## src/rtl/code_entry_fsm.sv

```systemverilog
// ---------------------------------------------------------------------------
// code_entry_fsm
//   Keypad-side front end of a 4-digit BCD combination lock. Digit strobes
//   are collected into four BCD registers. Once four digits are held, the
//   block drives them to an external combinational comparator for a single
//   CHECK cycle. It samples the comparator's equal result there and then
//   sequences the unlock, error and lockout outputs.
//
// Ports
//   clk_i          in   1  system clock, rising edge
//   rst_i          in   1  asynchronous, active-high reset
//   key_valid_i    in   1  one-cycle strobe qualifying key_code_i
//   key_code_i     in   4  key value; 0-9 digits, 10-15 ignored
//   clear_i        in   1  discard partial entry (ENTRY only)
//   equal_i        in   1  comparator result, sampled while compare_en_o=1
//   bcd_0_o..3_o   out  4  digits in the order they were entered
//   compare_en_o   out  1  comparator enable, high only in CHECK
//   digit_count_o  out  3  digits stored so far, 0-4
//   unlock_o       out  1  correct code accepted (HOLD_CYCLES long)
//   error_o        out  1  wrong code entered (HOLD_CYCLES long)
//   lockout_o      out  1  MAX_FAILS consecutive failures (LOCKOUT_CYCLES long)
// ---------------------------------------------------------------------------
module code_entry_fsm #(
  parameter int unsigned HOLD_CYCLES    = 100,
  parameter int unsigned TIMEOUT_CYCLES = 1000,
  parameter int unsigned MAX_FAILS      = 3,
  parameter int unsigned LOCKOUT_CYCLES = 5000
) (
  input  logic       clk_i,
  input  logic       rst_i,
  input  logic       key_valid_i,
  input  logic [3:0] key_code_i,
  input  logic       clear_i,
  input  logic       equal_i,
  output logic [3:0] bcd_0_o,
  output logic [3:0] bcd_1_o,
  output logic [3:0] bcd_2_o,
  output logic [3:0] bcd_3_o,
  output logic       compare_en_o,
  output logic [2:0] digit_count_o,
  output logic       unlock_o,
  output logic       error_o,
  output logic       lockout_o
);

  // One timer is shared by the entry timeout and the three hold phases;
  // size it for the longest of them.
  localparam int unsigned T_MAX_A = (HOLD_CYCLES > TIMEOUT_CYCLES) ? HOLD_CYCLES : TIMEOUT_CYCLES;
  localparam int unsigned T_MAX   = (T_MAX_A > LOCKOUT_CYCLES) ? T_MAX_A : LOCKOUT_CYCLES;
  localparam int unsigned TW      = $clog2(T_MAX + 1);
  localparam int unsigned FW      = $clog2(MAX_FAILS + 1);

  typedef enum logic [2:0] {
    S_ENTRY,
    S_CHECK,
    S_UNLOCKED,
    S_ERROR,
    S_LOCKOUT
  } state_e;

  state_e            state_q,   state_d;
  logic [3:0][3:0]   bcd_q,     bcd_d;
  logic [2:0]        count_q,   count_d;
  logic [TW-1:0]     timer_q,   timer_d;
  logic [FW-1:0]     fail_q,    fail_d;
  logic              unlock_q,  unlock_d;
  logic              error_q,   error_d;
  logic              lockout_q, lockout_d;

  logic key_ok;
  assign key_ok = key_valid_i && (key_code_i <= 4'd9);

  always_comb begin
    // NOTE: every _d gets a default before the case so no path leaves a
    // signal unassigned -- otherwise synthesis infers a latch.
    state_d   = state_q;
    bcd_d     = bcd_q;
    count_d   = count_q;
    timer_d   = timer_q;
    fail_d    = fail_q;
    unlock_d  = 1'b0;
    error_d   = 1'b0;
    lockout_d = 1'b0;

    unique case (state_q)
      S_ENTRY: begin
        if (clear_i) begin
          bcd_d   = '0;
          count_d = '0;
          timer_d = '0;
        end else if (key_ok) begin
          bcd_d[count_q[1:0]] = key_code_i;
          count_d = count_q + 3'd1;
          timer_d = '0;
          if (count_q == 3'd3) state_d = S_CHECK;
        end else if (count_q != 3'd0) begin
          // Timer holds idle cycles since the last accepted digit; the
          // TIMEOUT_CYCLES-th idle edge discards the partial entry.
          if (timer_q == TW'(TIMEOUT_CYCLES - 1)) begin
            bcd_d   = '0;
            count_d = '0;
            timer_d = '0;
          end else begin
            timer_d = timer_q + TW'(1);
          end
        end
      end

      S_CHECK: begin
        timer_d = '0;
        if (equal_i) begin
          fail_d  = '0;
          state_d = S_UNLOCKED;
        end else if (fail_q >= FW'(MAX_FAILS - 1)) begin
          fail_d  = FW'(MAX_FAILS);
          state_d = S_LOCKOUT;
        end else begin
          fail_d  = fail_q + FW'(1);
          state_d = S_ERROR;
        end
      end

      // Output flops follow the state by one edge, so the hold output rises
      // one cycle after entering the state and spans timer 0..HOLD-1.
      S_UNLOCKED, S_ERROR: begin
        if (timer_q == TW'(HOLD_CYCLES)) begin
          state_d = S_ENTRY;
          bcd_d   = '0;
          count_d = '0;
          timer_d = '0;
        end else begin
          unlock_d = (state_q == S_UNLOCKED);
          error_d  = (state_q == S_ERROR);
          timer_d  = timer_q + TW'(1);
        end
      end

      S_LOCKOUT: begin
        if (timer_q == TW'(LOCKOUT_CYCLES)) begin
          state_d = S_ENTRY;
          bcd_d   = '0;
          count_d = '0;
          timer_d = '0;
          fail_d  = '0;
        end else begin
          lockout_d = 1'b1;
          timer_d   = timer_q + TW'(1);
        end
      end

      default: begin
        state_d = S_ENTRY;
        bcd_d   = '0;
        count_d = '0;
        timer_d = '0;
      end
    endcase
  end

  // NOTE: sequential state uses non-blocking assignments so every flop
  // samples its _d from the same pre-edge values.
  always_ff @(posedge clk_i or posedge rst_i) begin
    if (rst_i) begin
      state_q   <= S_ENTRY;
      bcd_q     <= '0;
      count_q   <= '0;
      timer_q   <= '0;
      fail_q    <= '0;
      unlock_q  <= 1'b0;
      error_q   <= 1'b0;
      lockout_q <= 1'b0;
    end else begin
      state_q   <= state_d;
      bcd_q     <= bcd_d;
      count_q   <= count_d;
      timer_q   <= timer_d;
      fail_q    <= fail_d;
      unlock_q  <= unlock_d;
      error_q   <= error_d;
      lockout_q <= lockout_d;
    end
  end

  assign bcd_0_o       = bcd_q[0];
  assign bcd_1_o       = bcd_q[1];
  assign bcd_2_o       = bcd_q[2];
  assign bcd_3_o       = bcd_q[3];
  assign digit_count_o = count_q;
  assign compare_en_o  = (state_q == S_CHECK);
  assign unlock_o      = unlock_q;
  assign error_o       = error_q;
  assign lockout_o     = lockout_q;

endmodule

```

## config.mk

```make
export PLATFORM = asap7
export DESIGN_NAME = code_entry_fsm
export DESIGN_NICKNAME = d
export VERILOG_FILES = /design/src/rtl/code_entry_fsm.sv
export SDC_FILE = /design/constraint.sdc
export NUM_CORES = 1
export LEC_CHECK = 0
export ABC_AREA = 1
export BUFFER_PORTS_ARGS = -buffer_cell BUFx3_ASAP7_75t_R
export CAP_MARGIN = 20
export CORE_MARGIN = 3
export CORE_UTILIZATION = 30
export CORNER = WC
export DETAILED_ROUTE_END_ITERATION = 8
export GPL_ROUTABILITY_DRIVEN = 1
export PLACE_DENSITY = 0.56
export SLEW_MARGIN = 20
export SYNTH_ARGS = -nofsm -noshare
export SYNTH_HDL_FRONTEND = slang
export SYNTH_SLANG_ARGS = --single-unit
```

## constraint.sdc

```tcl
# times in ps, capacitances in fF
create_clock -name clk_i -period 550 [get_ports clk_i]
set_clock_uncertainty 10 [all_clocks]
set_input_delay 110 -clock clk_i [delete_from_list [all_inputs] [get_ports clk_i]]
set_output_delay 110 -clock clk_i [all_outputs]
set_load 2 [all_outputs]
```

# Word level (Yosys, flattened, before mapping)
# Cells that the tools add are included.
[word_totals]
ramBits = 0
latch_bits = 0
mem_bits_ro = 0
out_inout_bits = 23
regBits = 40
n_memories = 0
[classes]
eq_ne = 15
shifts = 0
n_mul = 0
n_mux = 40
div_mod_pow = 0
bitwise_logic = 1
n_addsub = 3
reduce_logical = 9
magnitude_cmp = 4
[op_table]
columns = ["op", "n"]
rows = [
  ["2-to-1 mux 16 bit", 6],
  ["2-to-1 mux 13 bit", 6],
  ["one-hot mux 16 bit (4 select lines)", 1],
  ["one-hot mux 13 bit (3 select lines)", 1],
  ["2-to-1 mux 3 bit", 11],
  ["one-hot mux 3 bit (4 select lines)", 2],
  ["bitwise mux 16 bit", 1],
  ["adder 13 x 1 -> 13 bit, second input constant", 1],
  ["equality test 13 x 10 -> 1 bit, second input constant", 1],
  ["equality test 13 bit, second input constant", 1],
  ["equality test 13 x 7 -> 1 bit, second input constant", 1],
  ["inequality test 2 bit, second input constant", 5],
  ["AND reduction 5 bit", 2],
  ["equality test 3 x 2 -> 1 bit, second input constant", 3],
  ["demux 4 bit (select 2 bit)", 1],
  ["inequality test 4 bit, second input constant", 2],
  ["2-to-1 mux 1 bit", 6],
  ["2-to-1 mux 2 bit", 3],
  ["less-or-equal comparator 4 bit, second input constant", 1],
  ["2-to-1 mux 4 bit", 1],
  ["one-hot mux 2 bit (2 select lines)", 1],
  ["adder 3 x 1 -> 3 bit, second input constant", 1],
  ["equality test 3 x 1 -> 1 bit, second input constant", 1],
  ["equality test 3 bit, second input constant", 1],
  ["11 further kinds", 12],
]

# Logic depth before layout (Yosys ltp)
[depth]
depth_word = 8
depth_mapped = 9
mapped_depth_nobuf = 8

# Worst setup path after synthesis
# OpenSTA, ideal clock, no wires.
[synth_path]
path_type = "flip-flop to flip-flop"
startpoint = "register timer_q[5]"
endpoint = "register bcd_q (netlist bit bcd_2_o[2])"
n_path_buf = 1
setup_ps = 35.7
setup_slack_ps = 89.5
t_arrival_ps = 414.7
synth_period_minus_slack_ps = 460.5
path_stages_with_launch = 10
t_required_ps = 504.3
cell_sequence = "DFFASRHQNx1 -> INVx1 -> NAND2x1 -> NOR3x1 -> AOI21x1 -> NOR2x2 -> NAND3x2 -> BUFx12f -> OAI21x1 -> NAND2x2"
[synth_between]
elab_chain_len = 3
[synth_rtl]
columns = ["element", "line", "source"]
rows = [
  ["from (decl)", "64", "logic [TW-1:0] timer_q, timer_d;"],
  ["from (signal assigned)", "176", "timer_q <= timer_d;"],
  ["equality test 13 x 10 -> 1 bit (tied with other cells)", "99", "if (timer_q == TW'(TIMEOUT_CYCLES - 1)) begin"],
  ["inequality test 4 bit (no source line) / inequality test 2 bit (equally long branches)", "n/a", ""],
  ["AND reduction 5 bit (no source line) *", "n/a", ""],
  ["to (signal assigned)", "165", "bcd_q <= '0;"],
  ["to (signal assigned)", "174", "bcd_q <= bcd_d;"],
  ["to (decl)", "62", "logic [3:0][3:0] bcd_q, bcd_d;"],
]
# Mark *: on every way between the ends. The rest lies on a longest branch, timed or not.
# A chain may end at the register's enable or synchronous reset.

# Worst setup path in the final report
[layout_path]
startpoint = "register timer_q[5]"
endpoint = "register timer_q[9]"
[layout_between]
elab_chain_len = 6
[layout_rtl]
columns = ["element", "line", "source"]
rows = [
  ["adder 13 x 1 -> 13 bit / equality test 13 x 10 -> 1 bit (equally long branches)", "n/a", ""],
  ["2-to-1 mux 13 bit", "99", ""],
  ["2-to-1 mux 13 bit", "96", "end else if (count_q != 3'd0) begin"],
  ["2-to-1 mux 13 bit", "91", "end else if (key_ok) begin"],
  ["2-to-1 mux 13 bit", "87", "if (clear_i) begin"],
  ["one-hot mux 13 bit (3 select lines) *", "85", "unique case (state_q)"],
]
# Mark *: on every way between the ends. The rest lies on a longest branch, timed or not. The select of a mux whose other input is x is not followed.

==> results.ini <==
[cts]
clk_pin_slew_ps=37
cts_resized=0
numCtsBuffers=5
post_cts.repair.setup_buffers=0
clk_path_buf_depth=2
cts_sinks=40
htree_levels=2
clk_latency_ps=81
clk_root_buffer_cell=BUFx4
cts_tree=done
ctsHoldBuffers=0

[logic_synthesis]
synthFlopType=DFFASRHQNx1
yosys_warnings=1
syn_area_per_cell_sq_um=0.139
synth_top_area_share_pct=40.6
synth_cell_types=29
synthesis.area_sq_um=37.4
synth_area_leader_cell=DFFASRHQNx1
synth-async-reset-ratio_pct=100
synth_most_common_cell=INVx1
synthTopCellsByCount=INVx1, DFFASRHQNx1, NAND2x1, OAI21x1, OR3x1
ys_ff_latch=40
seq_area_frac_synth_pct=40.6
netlist_instances=269
synthTopCellsByArea=DFFASRHQNx1, NAND2x1, OAI21x1, INVx1, OR3x1

[setup_path]
critPathArrivalTime_ps=533
r2r-end=timer_q[9]
cp-start-kind=flip-flop
worstPathMaxFanout=12
ff2ff_path_depth=9
r2r_setup_slack_ps=57
critPathKind=reg -> reg
timing.rr.start=timer_q[5]
worst_ep_required_time_ps=591
end_kind=flip-flop

[route]
antenna_left=0
first_pass_iters=3
vias=2332
viasPerCell=5.47
drc=0
drt_iter0_drc=38
wl_per_cell_um=1.64
wl_um=698

[place]
io_buffer_count=31
gp_congestion=0.518
place_hpwl_um=568

[global_route]
grt_max_degree=26
grt_pass1_vias=2221
track_usage_pct=2.95
grt_pass1_wl_mm=1.14
grt_overflow=0

[flow_run]
maxCapViolCount=0

[die]
start_util_pct=31.1
die-area_sq_um=295
io_pins=32
dieHeight_um=17.2
die_x_um=17.2
core_sq_um=120
placementRows=40

[sta]
fin_crit_ps=493
finalMaxSlewViolations=0
fmax_ghz=2.03
worst_pin_slew_ps=176
finalHoldViolations=0
setup_viol=0
tns_ps=0
slew_headroom_pct=45.0
min_period_over_period_pct=89.6
rsz0062_at_grt=false

[finish]
final_nets=354
diodes=0
areaGrowthSynthToFinish_pct=19.2
layout-drive-gt1-share_pct=30.1
fillers=625
final_util_pct=37.1

[power]
p_leak_nw=486
power.density_mw_per_mm2=5230
vdd_ir_drop_max_mv=2.01

[min_path]
worst_hold_path_type=in -> async

[outcome]
status=complete, no violations

[layout make-up]
class / instances / area, sq um / area share [%]
Clock inverter: 1 / 0.0729 / 0.164
Tie cell: 40 / 1.75 / 3.93
Inverter: 50 / 2.23 / 5.01
Sequential cell: 40 / 15.2 / 34.0
Timing Repair Buffer: 37 / 3.18 / 7.14
Tap cell: 80 / 2.33 / 5.24
Multi-Input combinational cell: 171 / 19.0 / 42.7
Clock buffer: 7 / 0.787 / 1.77
[how the worst max path moves through the flow]
| stage | slack (ps) | end | from | cells past startpoint |
|---|---|---|---|---|
| 2_1_floorplan | 90 | bcd_2_o[2] | timer_q[5] | 9 |
| 3_3_place_gp | 58 | timer_q[9] | timer_q[6] | 8 |
| 3_5_place_dp | 56 | bcd_0_o[0] | timer_q[5] | 8 |
| 4_1_cts | 53 | timer_q[9] | timer_q[5] | 9 |
| 5_1_grt | 32 | timer_q[10] | timer_q[6] | 8 |
| 6_report | 57 | timer_q[9] | timer_q[5] | 9 |
[per-layer routing]
layer	routed length (um)	track usage, %	vias to the layer above
M7	0	0	-
M6	0	0	0
M5	34	1.27	0
M4	46	1.07	25
M3	329	5.55	69
M2	287	6.49	1296
M1	-	-	942
[layout by cell type (no fill, tap or decap)]
cell type / n
NAND3x2: 2
NOR2x2: 11
AO21x2: 3
XNOR2x2: 4
INVx2: 3
OR3x2: 1
NAND2x2: 9
OA211x2: 2
AND2x2: 10
NAND3x1: 3
AOI21x1: 7
OAI21x1: 21
NOR3x2: 2
BUFx2: 5
AND3x1: 4
OR2x2: 3
TIEHIx1: 40
AND2x4: 1
NAND2x1: 30
OA21x2: 5
NOR3x1: 4
BUFx10: 1
OR3x1: 19
AO21x1: 11
XOR2x2: 3
BUFx3: 33
BUFx4: 5
DFFASRHQNx1: 40
INVx1: 47
INVx3: 1
NOR2x1: 16
[stage by stage]
stage / worst slack, ps / hold WS, ps / instances / total power, mW / cell area (sq um)
after floorplan: 89.5 / 76.8 / 308 / 0.181 / 39.1
after global placement: 57.7 / 82.1 / 418 / 0.193 / 43.7
after detailed placement: 56.2 / 83.1 / 418 / 0.193 / 43.7
after CTS: 53.5 / 53.3 / 426 / 0.237 / 44.5
after global routing: 32.3 / 54.3 / 426 / 0.245 / 44.5
final: 57.5 / 53.0 / 426 / 0.233 / 44.5
[report_power, final]
part	total, mW	internal (mW)	switching [mW]
registers	0.0756	0.0647	0.0109
logic	0.114	0.0460	0.0680
clock network	0.0428	0.0208	0.0220
total	0.233	0.132	0.101
[registers in the layout (all words and copies together), names as in the netlist]
signal         cells
timer_q           13
bcd_0_o            4
bcd_1_o            4
bcd_2_o            4
bcd_3_o            4
digit_count_o      3
state_q            3
fail_q             2
error_o            1
lockout_o          1
unlock_o           1
[critical path, cell delays in order (launching register included)]
cell and delay [ps]:
DFFASRHQNx1 114, INVx1 44, NAND2x1 35, NOR3x1 33
AOI21x1 41, NOR2x2 38, NAND2x1 33, NOR2x1 20
BUFx3 67, NOR2x1 26
[cells by family (layout without fill, tap and decap cells)]
group	after synthesis	in the layout	share of synthesized area, %
xor gates and xnor gates	7	7	3.00
AOI/OAI and AO/OA	49	49	14.1
other	1	40	0.117
and+or+nand+nor	115	115	33.8
buffers and inverters	57	95	8.42
DFF	40	40	40.6
(Power assumes the default switching activity.)
